### config.mk
export PLATFORM = asap7
export DESIGN_NAME = argon_bus_router
export DESIGN_NICKNAME = d
export VERILOG_FILES = /design/src/rtl/argon_bus_router.sv
export SDC_FILE = /design/constraint.sdc
export NUM_CORES = 1
export LEC_CHECK = 0
export BUFFER_PORTS_ARGS = -buffer_cell BUFx2_ASAP7_75t_R
export CORE_UTILIZATION = 50
export CORNER = TC
export DETAILED_ROUTE_END_ITERATION = 7
export GPL_TIMING_DRIVEN = 1
export PLACE_DENSITY = 0.8
export SLEW_MARGIN = 0
export SYNTH_ARGS = -nofsm -noshare
export SYNTH_HDL_FRONTEND = slang
export SYNTH_SLANG_ARGS = --single-unit
### constraint.sdc
# times in ps, capacitances in fF
create_clock -name i_Clk -period 370 [get_ports i_Clk]
set_clock_uncertainty 10 [all_clocks]
set_input_delay 111 -clock i_Clk [delete_from_list [all_inputs] [get_ports i_Clk]]
set_output_delay 111 -clock i_Clk [all_outputs]
set_load 0.5 [all_outputs]
### src/rtl/argon_bus_router.sv
// Single-transfer bus router: fetch a word from one unit, deliver it to another,
// then report completion. One transfer in flight; minimum issue interval of 4 cycles.
module argon_bus_router #(
  parameter int N_UNITS = 4,
  parameter int DATA_W  = 16,
  parameter int CMD_W   = 4,
  parameter int TIMEOUT = 15,
  localparam int ID_W   = ($clog2(N_UNITS) > 1) ? $clog2(N_UNITS) : 1
) (
  input  logic                      i_Clk,
  input  logic                      i_Reset,
  input  logic                      i_req_valid,
  output logic                      o_req_ready,
  input  logic [ID_W-1:0]           i_src_id,
  input  logic [ID_W-1:0]           i_dst_id,
  input  logic [CMD_W-1:0]          i_src_cmd,
  input  logic [CMD_W-1:0]          i_dst_cmd,
  output logic [N_UNITS*CMD_W-1:0]  o_unit_cmd,
  input  logic [N_UNITS*DATA_W-1:0] i_unit_o_data,
  input  logic [N_UNITS-1:0]        i_unit_o_valid,
  output logic [DATA_W-1:0]         o_unit_i_data,
  output logic [N_UNITS-1:0]        o_unit_i_valid,
  output logic                      o_done,
  output logic                      o_error,
  output logic [DATA_W-1:0]         o_data,
  output logic                      o_busy
);

  typedef enum logic [1:0] {IDLE, FETCH, DELIVER, RESP} state_t;

  state_t             state, state_nx;
  logic [7:0]         cnt, cnt_nx;
  logic [DATA_W-1:0]  hold, hold_nx;
  logic               err, err_nx;
  logic [ID_W-1:0]    src_r, dst_r;
  logic [CMD_W-1:0]   src_cmd_r, dst_cmd_r;
  logic               accept, bad_id;
  logic               src_valid;
  logic [DATA_W-1:0]  src_data;

  assign accept = (state == IDLE) && i_req_valid;
  assign bad_id = (int'(i_src_id) >= N_UNITS) || (int'(i_dst_id) >= N_UNITS);

  always_comb begin
    src_valid = 1'b0;
    src_data  = '0;
    for (int u = 0; u < N_UNITS; u++) begin
      if (ID_W'(u) == src_r) begin
        src_valid = i_unit_o_valid[u];
        src_data  = i_unit_o_data[u*DATA_W +: DATA_W];
      end else begin
        src_valid = src_valid;
        src_data  = src_data;
      end
    end
  end

  // A valid seen on the cycle the counter hits TIMEOUT takes priority over the timeout.
  always_comb begin
    state_nx = state;
    cnt_nx   = cnt;
    hold_nx  = hold;
    err_nx   = err;
    case (state)
      IDLE: begin
        if (i_req_valid) begin
          if (bad_id) begin
            state_nx = RESP;
            err_nx   = 1'b1;
          end else begin
            state_nx = FETCH;
            cnt_nx   = 8'd0;
            err_nx   = 1'b0;
          end
        end else begin
          state_nx = IDLE;
        end
      end
      FETCH: begin
        if (src_valid) begin
          hold_nx  = src_data;
          state_nx = DELIVER;
        end else if (cnt == 8'(TIMEOUT)) begin
          state_nx = RESP;
          err_nx   = 1'b1;
        end else begin
          cnt_nx = cnt + 8'd1;
        end
      end
      DELIVER: begin
        state_nx = RESP;
        err_nx   = 1'b0;
      end
      RESP:    state_nx = IDLE;
      default: state_nx = IDLE;
    endcase
  end

  always_ff @(posedge i_Clk) begin
    if (i_Reset) begin
      state     <= IDLE;
      cnt       <= 8'd0;
      hold      <= '0;
      err       <= 1'b0;
      src_r     <= '0;
      dst_r     <= '0;
      src_cmd_r <= '0;
      dst_cmd_r <= '0;
    end else begin
      state <= state_nx;
      cnt   <= cnt_nx;
      hold  <= hold_nx;
      err   <= err_nx;
      if (accept) begin
        src_r     <= i_src_id;
        dst_r     <= i_dst_id;
        src_cmd_r <= i_src_cmd;
        dst_cmd_r <= i_dst_cmd;
      end
    end
  end

  // Unit-side outputs decode from registered state only, so they are glitch-free.
  always_comb begin
    o_unit_cmd     = '0;
    o_unit_i_valid = '0;
    o_unit_i_data  = '0;
    case (state)
      FETCH: begin
        for (int u = 0; u < N_UNITS; u++) begin
          o_unit_cmd[u*CMD_W +: CMD_W] = (ID_W'(u) == src_r) ? src_cmd_r : '0;
        end
      end
      DELIVER: begin
        o_unit_i_data = hold;
        for (int u = 0; u < N_UNITS; u++) begin
          o_unit_cmd[u*CMD_W +: CMD_W] = (ID_W'(u) == dst_r) ? dst_cmd_r : '0;
          o_unit_i_valid[u]            = (ID_W'(u) == dst_r);
        end
      end
      default: begin
        o_unit_cmd = '0;
      end
    endcase
  end

  assign o_req_ready = (state == IDLE);
  assign o_busy      = (state != IDLE);
  assign o_done      = (state == RESP);
  assign o_error     = (state == RESP) && err;
  assign o_data      = hold;

endmodule

### After elaboration in Yosys (flattened, before gate mapping)

Index checks and enable logic that the tools add are counted.

* register bits: 39
* logic and storage cells: 66

* add/subtract/negate cells: 1
* equal/unequal tests: 15
* muxes and demuxes: 31
* reductions and logical operators: 11

Operators by type and width (count)
* $mux 16: 5
* $mux 4: 9
* $pmux 16 s2: 1
* $mux 8: 3
* $pmux 8 s2: 1
* $add 8x1->8 const B: 1
* $eq 2x2->1 const A: 4
* $eq 8x4->1 const B: 1
* $mux 1: 8
* $ne 2x2->1 const B: 4
* $pmux 2 s4: 1
* $reduce_and 4->1: 2
* $logic_not 2->1: 3
* $eq 1x2->1 const A: 2
* $eq 2x2->1 const B: 2
* $mux 2: 2
* $reduce_bool 2->1: 2
* $ne 3x3->1 const B: 1
* $pmux 1 s3: 1
* $reduce_bool 3->1: 1
* $eq 2x1->1 const B: 1
* $logic_and 1x1->1: 2
* $reduce_and 2->1: 1

### Depth between registers and ports, before layout

Gate-level depths: netlist of the first run.

* depth after elaboration: 7
* depth in mapped cells: 8
* mapped depth without buffers: 5

### Worst setup path after synthesis of the first run

OpenSTA, ideal clock, no wires.

* path kind: register to output
* start: register state[1]
* end: output port o_unit_cmd[0]
* data arrival time: 209.9 ps
* path slack: 39.1 ps
* stages on the path, launching flop included: 7
* buffers on the path: 2
* cell sequence: DFFHQNx1 -> BUFx2 -> INVx1 -> BUFx2 -> OR3x1 -> INVx1 -> AO32x1

* cells in the longest elaborated chain, start to end: 2
* elaborated cells between the ends (all ways): 3
* those cells by class: 2 x eq/ne; 1 x mux

RTL lines
* start, declared: RTL line 31 `state_t state, state_nx;`
* start signal, assigned: RTL line 110 `state <= state_nx;`
* $eq 2x2->1 or $eq 2x1->1 (tied branches): RTL line 128 `case (state)`
* $pmux 16 s2 *: RTL line 128
* end, declared: RTL line 18 `output logic [N_UNITS*CMD_W-1:0] o_unit_cmd,`

Mark *: on every way between the ends. The rest lies on a longest branch, timed or not.

### Final worst setup path of the first run

* start: register state[0]
* end: output port o_unit_cmd[1]

Same word-level chain as after synthesis.

==> run summary, run 1 <==
RUN STATUS
------------------------------------------------------------------------------
Outcome                                                           finished with violations
Violations in the final reports                                   setup timing

STA
------------------------------------------------------------------------------
Minimum period implied by the final worst setup slack                   373 ps
Slew at the pin closest to its max-slew limit                           107 ps
Share of the clock period used by the worst path                          101%
Worst hold margin                                                      48.7 ps
Final-report max-slew violation count                                        0
Highest achievable clock rate                                         2680 MHz
Tightest slew margin relative to the limit                               66.5%
Final hold violation count                                                   0
Final worst slack                                                     -2.55 ps
Final setup violation count                                                  3
RSZ-0062 raised after global routing                                       yes
Final setup TNS                                                       -4.12 ps

SYNTH
------------------------------------------------------------------------------
Cell area after synthesis                                           40.8 sq um
Post-Synthesis Net Count                                                   454
Total of warnings raised by yosys                                            1
Post-Syn Area per Cell                                             0.110 sq um
Number of instances in the synthesized netlist                             371
Number of different library cells in the post-synthesis netlist             31
Number of flip-flops and latches in the synthesized netlist                 39
Sequential cell area fraction in the yosys report                        27.9%

FLOORPLANNING
------------------------------------------------------------------------------
Io pins                                                                    139
Cell Rows                                                                   33
Starting density of the core                                             51.0%
Die X                                                             11.0 microns
Die Outline Area                                                     122 sq um
Die extent in y                                                   11.0 microns
Core area                                                           79.9 sq um

LAYOUT
------------------------------------------------------------------------------
Final design utilization                                                 66.8%
Ratio of cells with drive above 1 in the final layout                    51.0%
Layout filler cell count                                                   459
Reg area                                                            11.4 sq um
Final net count                                                            584
Layout overhead on the synthesized area                                  30.9%
Multi-input gate area                                               23.6 sq um
Design Area, Final                                                  53.4 sq um
ANT cells                                                                    0

PLACED DESIGN
------------------------------------------------------------------------------
Worst setup timing slack at the placement stage                        32.7 ps
Count of port buffers added during placement                               138
DP Area                                                             51.4 sq um
Placer Congestion                                                        0.569
Final HPWL from detailed placement                                 840 microns

ROUTE
------------------------------------------------------------------------------
Average via count per standard cell                                       7.06
Starting DRT DRC Count                                                     157
ANT nets after route                                                         0
Sum of routed wire length over all layers                         1110 microns
DR DRC count                                                                 0
Routed wirelength normalized by instance count                    1.96 microns
Total number of vias                                                      4008
Detailed-router iteration count before antenna repair                        4

CLOCKING
------------------------------------------------------------------------------
Later-pin clock latency in the skew report                               56 ps
TritonCTS Sinks                                                             39
Cell chosen for the clock root                                           BUFx2
CTS tree                                                                  done
Maximum buffer depth of the clock tree                                       2
Total CTS buffers                                                            5
H-Tree Level Count                                                           2
CTS clock-pin slew for the worst setup and hold paths                    39 ps
Hold_buf cts                                                                 0

POWER AND IR DROP
------------------------------------------------------------------------------
Power per Cell Area                                               7690 mW/mm^2
Static leakage                                                         49.9 nW
Max rail drop VDD                                                      2.33 mV

GLOBAL ROUTE
------------------------------------------------------------------------------
First-pass GRT wire length                                        1780 microns
Number of global-route vias before repair                                 3772
Pin count of the biggest net entering global routing                        37
GRT Util Overall                                                         11.1%
Grt ovf                                                                      0

WORST HOLD PATH
------------------------------------------------------------------------------
Worst hold path type                                                   reg2reg

WORST SETUP PATH
------------------------------------------------------------------------------
Type of origin of the critical path                                   register
Crit path DAT                                                           252 ps
Capturing element type of the critical path                       primary output
Data required time at the worst endpoint                                249 ps
Cells along the critical path                                     BUFx6f > AND4x2 > AO32x1 > BUFx3
Slowest Stage Delay on Critical Path                                     75 ps
Buffers and inverters on the worst path                                      2
Crit path max fanout                                                         7
Slowest library cell on the worst path                                DFFHQNx1
Crit path max-delay family                                          flip-flops
Start-to-end type of the worst setup path                              reg2out

JOB
------------------------------------------------------------------------------
Max-cap violations                                                           0

[per-layer routing]
metal / routed length, microns / vias up / GRT usage (%) / part of all wire (%)
M1: - / 1546 / - / -
M2: 379 / 2048 / 23.9 / 34
M3: 516 / 334 / 22.6 / 46
M4: 150 / 78 / 4.07 / 14
M5: 65 / 2 / 3.72 / 5.9
M6: 0 / 0 / 0 / 0
M7: 0 / - / 0 / 0
[cell usage after synthesis]
cell	instances	area, sq um
AND2x2	7	0.612
AND2x4	1	0.146
AND3x1	21	1.84
AND4x1	1	0.102
AND4x2	2	0.233
AO21x1	12	1.05
AO22x1	2	0.262
AO22x2	1	0.146
AO31x2	1	0.233
AO32x1	16	1.87
AOI21x1	2	0.233
AOI221x1	3	0.612
AOI22x1	1	0.146
BUFx2	26	1.90
BUFx3	4	0.350
BUFx4f	1	0.117
BUFx6f	1	0.146
DFFHQNx1	39	11.4
INVx1	76	3.32
NAND2x1	43	3.76
NAND3x1	1	0.160
NOR2x1	5	0.437
OA211x2	61	7.12
OA21x2	3	0.306
OA22x2	1	0.146
OAI21x1	18	2.10
OR2x2	1	0.0875
OR3x1	16	1.40
OR4x1	1	0.102
OR4x2	2	0.233
OR5x1	2	0.233
[area by class of cell]
class / count / area share, %
multi-input combinational: 224 / 44.3
inverter: 76 / 6.50
tap: 66 / 3.61
sequential: 39 / 21.3
timing repair buffer: 155 / 22.4
clock buffer: 8 / 1.83
[through the flow]
step / instances / power (W)
after global routing: 568 / 0.000423
after detailed placement: 555 / 0.000319
after global placement: 555 / 0.000317
after floorplan: 371 / 0.000282
after CTS: 569 / 0.000410
final: 568 / 0.000411
[placed cells by master (no fill, tap or decap), types with 12 or more instances in the layout]
| master | netlist | routed |
|---|---|---|
| NAND2x1 | 43 | 42 |
| BUFx2 | 26 | 128 |
| OAI21x1 | 18 | 18 |
| BUFx3 | 4 | 28 |
| OR3x1 | 16 | 16 |
| AO21x1 | 12 | 12 |
| INVx1 | 76 | 66 |
| DFFHQNx1 | 39 | 38 |
| OA211x2 | 61 | 61 |
| AO32x1 | 16 | 16 |
| AND3x1 | 21 | 21 |
[final timing paths]
kind | startpoint | to | slack (ps) | depth (start not counted)
max | state[0]$_SDFFE_PP0P_ | o_unit_cmd[1] | -3 | 4
min | cnt[3]$_SDFFE_PP0P_ | cnt[3]$_SDFFE_PP0P_ | 49 | 1
max reg2reg | state[0]$_SDFFE_PP0P_ | o_data[6]$_SDFFE_PP0P_ | 43 | 7
min reg2reg | cnt[3]$_SDFFE_PP0P_ | cnt[3]$_SDFFE_PP0P_ | 49 | 1
[power breakdown]
part           total [W]  switching [W]  internal, W
logic           0.000167      0.0000860    0.0000808
registers       0.000153     0.00000765     0.000145
clock network  0.0000910      0.0000434    0.0000476
[kinds of logic after synthesis]
group	after synthesis	share of synthesized area, %
flops	39	27.9
simple gates	103	22.9
buf+inv	108	14.3
compound gates	121	34.9
[registers in the layout, summed over array words and instances (netlist names)]
register,cells
src_cmd_r,4
o_data,16
dst_r,2
src_r,2
cnt,8
dst_cmd_r,4
err,1
state,2
[what timing repair did]
item,4_1_cts,5_1_grt
resized for setup,15,17
pin swaps,5,17
setup endpoints to repair,16,50
gates cloned,1,0
setup buffers,5,2
Note: power is estimated with default switching activity, not from simulation.
==> run 2: changes to the inputs <==
--- a/config.mk
+++ b/config.mk
@@ -6,11 +6,12 @@
 export NUM_CORES = 1
 export LEC_CHECK = 0
 export BUFFER_PORTS_ARGS = -buffer_cell BUFx2_ASAP7_75t_R
-export CORE_UTILIZATION = 50
+export CORE_UTILIZATION = 31
 export CORNER = TC
+export CTS_CLUSTER_DIAMETER = 5
 export DETAILED_ROUTE_END_ITERATION = 7
 export GPL_TIMING_DRIVEN = 1
-export PLACE_DENSITY = 0.8
+export PLACE_DENSITY = 0.54
 export SLEW_MARGIN = 0
 export SYNTH_ARGS = -nofsm -noshare
 export SYNTH_HDL_FRONTEND = slang
==> run summary, run 2 (synthesis gave the netlist of run 1 again) <==
LAYOUT
------------------------------------------------------------------------------
Number of non-filler instances in the completed layout                     585   +3.0%
Multi-input gate area                                               23.6 sq um   unchanged
Layout filler cell count                                                   722   +57%
Number of flip-flops in the largest register                                16   unchanged
Ratio of cells with drive above 1 in the final layout                    50.7%   -0.30 points
Most common library cell in the layout ignoring fill and taps            BUFx2
Final design utilization                                                 41.6%   -25 points
Final net count                                                            584   unchanged
Most frequent cells in the layout                                 122 x BUFx2, 67 x INVx1, 61 x OA211x2, 42 x NAND2x1, 38 x DFFHQNx1
Layout overhead on the synthesized area                                  31.8%
Reg area                                                            11.4 sq um   unchanged
ANT cells                                                                    0   unchanged

WORST SETUP PATH
------------------------------------------------------------------------------
Type of origin of the critical path                                   register
Number of cell instances on the worst register-to-register path              7   unchanged
Start-to-end type of the worst setup path                              reg2out
Capturing element type of the critical path                       primary output
Crit path DAT                                                           246 ps   -5 ps
Data required time at the worst endpoint                                249 ps   about the same
Crit path max fanout                                                         8   +1
Slowest Stage Delay on Critical Path                                     70 ps   -5 ps
Slowest library cell on the worst path                                DFFHQNx1
Cells along the critical path                                     BUFx6f > OR3x1 > INVx2 > AO32x1 > BUFx3

POWER AND IR DROP
------------------------------------------------------------------------------
Power per Cell Area                                               7470 mW/mm^2   -3.0%
Sequential Power Share                                                   38.1%   +0.9 points
P_sw                                                                0.000134 W   -2.0%
Combinational Power Share                                                41.7%   +1.1 points
Share of total power in the clock network                                20.2%   -2.0 points
Static leakage                                                         49.7 nW   -0.36%
Switching share of power                                                 33.5%   +0.086 points
Cell-internal power                                                 0.000267 W   -2.4%
Max rail drop VDD                                                      1.77 mV   -24%

ROUTE
------------------------------------------------------------------------------
Average via count per standard cell                                       6.67   -5.5%
DR DRC count                                                                 0   unchanged
Routed wirelength normalized by instance count                    2.04 microns   +4.4%
Sum of routed wire length over all layers                         1200 microns   +7.6%
Starting DRT DRC Count                                                     112   -29%
Detailed-router iteration count before antenna repair                        4   unchanged
ANT nets after route                                                         0   unchanged
Total number of vias                                                      3901   -2.7%

GLOBAL ROUTE
------------------------------------------------------------------------------
M2 capacity usage during global routing                                  17.0%   -6.9 points
Number of global-route vias before repair                                 3712   -1.6%
First-pass GRT wire length                                        1820 microns   +2.6%
Pin count of the biggest net entering global routing                        46   +24%
M3 track utilization from global routing                                 15.0%   -7.6 points
Grt ovf                                                                      0   unchanged
M4 Use GR                                                                3.78%   -0.30 points
Most Crowded Layer GR                                                       M2
GRT Util Overall                                                         7.85%   -3.3 points

PLACED DESIGN
------------------------------------------------------------------------------
Final HPWL from detailed placement                                 904 microns   +7.6%
Placer Congestion                                                        0.580   +2.0%
Count of port buffers added during placement                               138   unchanged
Inst Count DP                                                              573   +3.2%

FLOORPLANNING
------------------------------------------------------------------------------
Core area                                                            129 sq um   +62%
Die X                                                             13.5 microns   +22%
Starting density of the core                                             31.6%   -19 points
Die extent in y                                                   13.5 microns   +22%
Die Outline Area                                                     181 sq um   +49%
Io pins                                                                    139   unchanged
Cell Rows                                                                   42   +27%

STA
------------------------------------------------------------------------------
Minimum period implied by the final worst setup slack                   367 ps   -5.15 ps
RSZ-0062 raised after global routing                                       yes
Slew at the pin closest to its max-slew limit                          79.4 ps   -27.8 ps
Final-report max-slew violation count                                        0   unchanged
Share of the clock period used by the worst path                         99.3%   -1.4 points
Tightest slew margin relative to the limit                               75.2%   +8.7 points
Final setup violation count                                                  0   -3
Final hold violation count                                                   0   unchanged
Highest achievable clock rate                                         2720 MHz   +1.4%

CLOCKING
------------------------------------------------------------------------------
Maximum buffer depth of the clock tree                                       2   unchanged
CTS clock-pin slew for the worst setup and hold paths                    23 ps   -17 ps
Total CTS buffers                                                            5   unchanged
CTS tree                                                                  done
TritonCTS Sinks                                                             39   unchanged
H-Tree Level Count                                                           2   unchanged
Later-pin clock latency in the skew report                               56 ps   about the same
Cell chosen for the clock root                                           BUFx4

JOB
------------------------------------------------------------------------------
Max-cap violations                                                           0   unchanged

WORST HOLD PATH
------------------------------------------------------------------------------
Worst hold path type                                                   reg2reg
Instance count along the most critical hold path                             1   unchanged

RUN STATUS
------------------------------------------------------------------------------
Outcome                                                           finished, final reports clean

==> run 2: through the flow <==
| stage | total power [W] | TNS [ps] | hold WS, ps | worst slack, ps | area [sq um] |
|---|---|---|---|---|---|
| 2_1_floorplan | 0.000282 | 0 | 45.6 | 39.1 | 40.8 |
| 3_3_place_gp | 0.000320 | 0 | 48.3 | 36.8 | 51.9 |
| 3_5_place_dp | 0.000321 | 0 | 48.2 | 35.6 | 51.9 |
| 4_1_cts | 0.000403 | 0 | 48.9 | 0.106 | 53.3 |
| 5_1_grt | 0.000417 | -68.1 | 50.2 | -5.48 | 53.7 |
| 6_report | 0.000401 | 0 | 48.8 | 2.59 | 53.7 |
==> run 2: power groups by stage <==
| stage | clock, W | sequential [W] | combinational, W |
|---|---|---|---|
| after CTS | 0.0000828 | 0.000153 | 0.000168 |
| after detailed placement | 0 | 0.000158 | 0.000163 |
| after global routing | 0.0000865 | 0.000154 | 0.000177 |
| after global placement | 0 | 0.000158 | 0.000163 |
| final | 0.0000809 | 0.000153 | 0.000167 |
| after floorplan | 0 | 0.000157 | 0.000125 |
==> run 2: path summary, 6_finish.rpt <==
| path | from | end | slack, ps |
|---|---|---|---|
| hold / removal | cnt[3]$_SDFFE_PP0P_ | cnt[3]$_SDFFE_PP0P_ | 49 |
| hold reg to reg | cnt[3]$_SDFFE_PP0P_ | cnt[3]$_SDFFE_PP0P_ | 49 |
| setup / recovery | state[0]$_SDFFE_PP0P_ | o_unit_cmd[11] | 3 |
| setup reg to reg | state[0]$_SDFFE_PP0P_ | o_data[6]$_SDFFE_PP0P_ | 40 |
==> run 2: worst max-delay path, delay by kind of cell, from the launching register on <==
kind	cells	cell delay (ps)
flip-flops	1	70
buffers and inverters	3	60
AO/OA/AOI/OAI	1	26
AND/OR/NAND/NOR	1	33
==> run 2: area by class of cell <==
class                      instances  area share, %
timing repair buffer             155           22.3
clock buffer                       7           1.55
inverter                          76           6.43
multi-input combinational        224           44.0
sequential                        39           21.2
tap                               84           4.56
==> run 2: what timing repair did <==
item                       CTS  global route
setup endpoints to repair   16            42
cloned                       1             0
hold buffers                 0             0
resized for setup           17            17
setup buffers                2             3
pin swaps                    2            18
==> run 2: layer usage <==
metal	share of wire [%]	routed length [microns]
M7	0	0
M6	0	0
M5	5.7	68
M4	11	131
M3	44	531
M2	39	463
==> run 3: changes to the inputs <==
--- a/config.mk
+++ b/config.mk
@@ -8,6 +8,7 @@
 export BUFFER_PORTS_ARGS = -buffer_cell BUFx2_ASAP7_75t_R
 export CORE_UTILIZATION = 31
 export CORNER = TC
+export CTS_BUF_LIST = BUFx2_ASAP7_75t_R
 export CTS_CLUSTER_DIAMETER = 5
 export DETAILED_ROUTE_END_ITERATION = 7
 export GPL_TIMING_DRIVEN = 1
==> constraint.sdc (replaced) <==
# times in ps, capacitances in fF
create_clock -name i_Clk -period 400 [get_ports i_Clk]
set_clock_uncertainty 10 [all_clocks]
set_input_delay 120 -clock i_Clk [delete_from_list [all_inputs] [get_ports i_Clk]]
set_output_delay 120 -clock i_Clk [all_outputs]
set_load 0.5 [all_outputs]
==> run summary, run 3 (synthesis gave the netlist of run 1 again) <==
RUN STATUS
------------------------------------------------------------------------------
Outcome                                                           finished, final reports clean

LAYOUT
------------------------------------------------------------------------------
Ratio of cells with drive above 1 in the final layout                    48.5%   -2.2 points
Layout overhead on the synthesized area                                  28.9%
Number of flip-flops in the largest register                                16   unchanged
Final net count                                                            579   -0.86%
Most common library cell in the layout ignoring fill and taps            BUFx2
ANT cells                                                                    0   unchanged
Most frequent cells in the layout                                 144 x BUFx2, 74 x INVx1, 61 x OA211x2, 43 x NAND2x1, 38 x DFFHQNx1

CLOCKING
------------------------------------------------------------------------------
Maximum buffer depth of the clock tree                                       2   unchanged
Cell chosen for the clock root                                           BUFx2
CTS clock-pin slew for the worst setup and hold paths                    37 ps   +14 ps
Later-pin clock latency in the skew report                               54 ps   about the same
TritonCTS Sinks                                                             39   unchanged
Hold_buf cts                                                                 0   unchanged
Total CTS buffers                                                            5   unchanged
H-Tree Level Count                                                           2   unchanged
CTS tree                                                                  done

PLACED DESIGN
------------------------------------------------------------------------------
Placer Congestion                                                        0.576   -0.79%
Count of port buffers added during placement                               138   unchanged
Final HPWL from detailed placement                                 898 microns   -0.62%

WORST SETUP PATH
------------------------------------------------------------------------------
Type of origin of the critical path                                   register
Number of cell instances on the worst register-to-register path              6   -1
Launching instance or port of the critical path                   state[0]$_SDFFE_PP0P_
Critical register-to-register path startpoint                     src_r[0]$_SDFFE_PP0P_
Start-to-end type of the worst setup path                              reg2out
Capturing element type of the critical path                       primary output
Crit path max fanout                                                        29   +21
Reg2Reg Setup Slack                                                      72 ps   +31 ps
Crit path DAT                                                           256 ps   +10 ps
Data required time at the worst endpoint                                270 ps   +21 ps

ROUTE
------------------------------------------------------------------------------
Average via count per standard cell                                       6.63   -0.52%
ANT nets after route                                                         0   unchanged
Sum of routed wire length over all layers                         1160 microns   -3.3%
Total number of vias                                                      3854   -1.2%
Routed wirelength normalized by instance count                    1.99 microns   -2.6%
DR DRC count                                                                 0   unchanged
Detailed-router iteration count before antenna repair                        4   unchanged
Starting DRT DRC Count                                                      77   -31%

GLOBAL ROUTE
------------------------------------------------------------------------------
Number of global-route vias before repair                                 3667   -1.2%
Pin count of the biggest net entering global routing                        41   -11%
GRT Util Overall                                                         7.63%   -0.22 points
First-pass GRT wire length                                        1760 microns   -3.2%
Grt ovf                                                                      0   unchanged

WORST HOLD PATH
------------------------------------------------------------------------------
Hold path startpoint                                              cnt[3]$_SDFFE_PP0P_
Instance count along the most critical hold path                             1   unchanged
Worst hold path type                                                   reg2reg

STA
------------------------------------------------------------------------------
Final hold violation count                                                   0   unchanged
Share of the clock period used by the worst path                         96.5%
RSZ-0062 raised after global routing                                        no
Worst hold margin                                                      48.0 ps   -0.825 ps
Final-report max-slew violation count                                        0   unchanged
Tightest slew margin relative to the limit                               65.4%   -9.7 points
Minimum period implied by the final worst setup slack                   386 ps
Final setup violation count                                                  0   unchanged
Slew at the pin closest to its max-slew limit                           111 ps   +31.2 ps
Final setup TNS                                                           0 ps   unchanged
Highest achievable clock rate                                         2590 MHz

FLOORPLANNING
------------------------------------------------------------------------------
Cell Rows                                                                   42   unchanged
Die X                                                             13.5 microns   unchanged
Core area                                                            129 sq um   unchanged
Starting density of the core                                             31.6%   unchanged
Die Outline Area                                                     181 sq um   unchanged
Die extent in y                                                   13.5 microns   unchanged
Io pins                                                                    139   unchanged

JOB
------------------------------------------------------------------------------
Max-cap violations                                                           0   unchanged

POWER AND IR DROP
------------------------------------------------------------------------------
Static leakage                                                         46.7 nW   -6.1%
Power per Cell Area                                               6570 mW/mm^2   -12%
Max rail drop VDD                                                      1.35 mV   -24%

run 3: cell count changes in the layout (fill, tap and decap cells not counted), sizes merged:
| cell | previous run | this run |
|---|---|---|
| INV | 76 | 78 |
| BUF | 162 | 156 |
run 3: power breakdown:
part           switching [W]  total (W)  internal (W)
sequential        0.00000796   0.000142      0.000134
clock              0.0000381  0.0000546     0.0000165
combinational      0.0000766   0.000148     0.0000718
run 3: cell type report:
cell class | instances | area, sq um
inverters | 76 | 3.35
fillers | 722 | 76.7
repair buffers | 150 | 11.2
multi-input cells | 224 | 23.6
clock buffers | 6 | 0.437
flip-flops and latches | 39 | 11.4
well taps | 84 | 2.45
clock inverters | 2 | 0.117
run 3: per-layer routing:
metal / up-vias / wire (microns) / GRT usage, %
M7: - / 0 / 0
M6: 0 / 0 / 0
M5: 0 / 86 / 3.32
M4: 71 / 125 / 3.42
M3: 243 / 502 / 14.1
M2: 2004 / 440 / 16.7
M1: 1536 / - / -
run 3: path summary, 6_finish.rpt:
check	end
hold reg to reg	cnt[3]$_SDFFE_PP0P_
setup reg to reg	cnt[5]$_SDFFE_PP0P_
hold / removal	cnt[3]$_SDFFE_PP0P_
setup / recovery	o_unit_cmd[3]
run 3: stage by stage:
step           std cells  worst slack (ps)  utilization [%]  total power [W]  instance area (sq um)
4_1_cts              580              2.88             40.5         0.000348                   52.4
6_report             581              13.9             40.7         0.000345                   52.5
5_1_grt              581              1.74             40.7         0.000360                   52.5
3_5_place_dp         572              56.7             40.1         0.000296                   51.8
3_3_place_gp         572              60.8             40.1         0.000296                   51.8
2_1_floorplan        371              60.1                -         0.000261                   40.8
run 3: critical path: stages (launching register included):
cell and delay, ps:
DFFHQNx1 67, BUFx6f 35, AND4x1 46, AO32x1 32, BUFx2 19
run 3: what timing repair did:
item,4_1_cts,5_1_grt
pin swaps,0,0
resized for setup,1,1
setup buffers,0,1
setup endpoints to repair,12,12
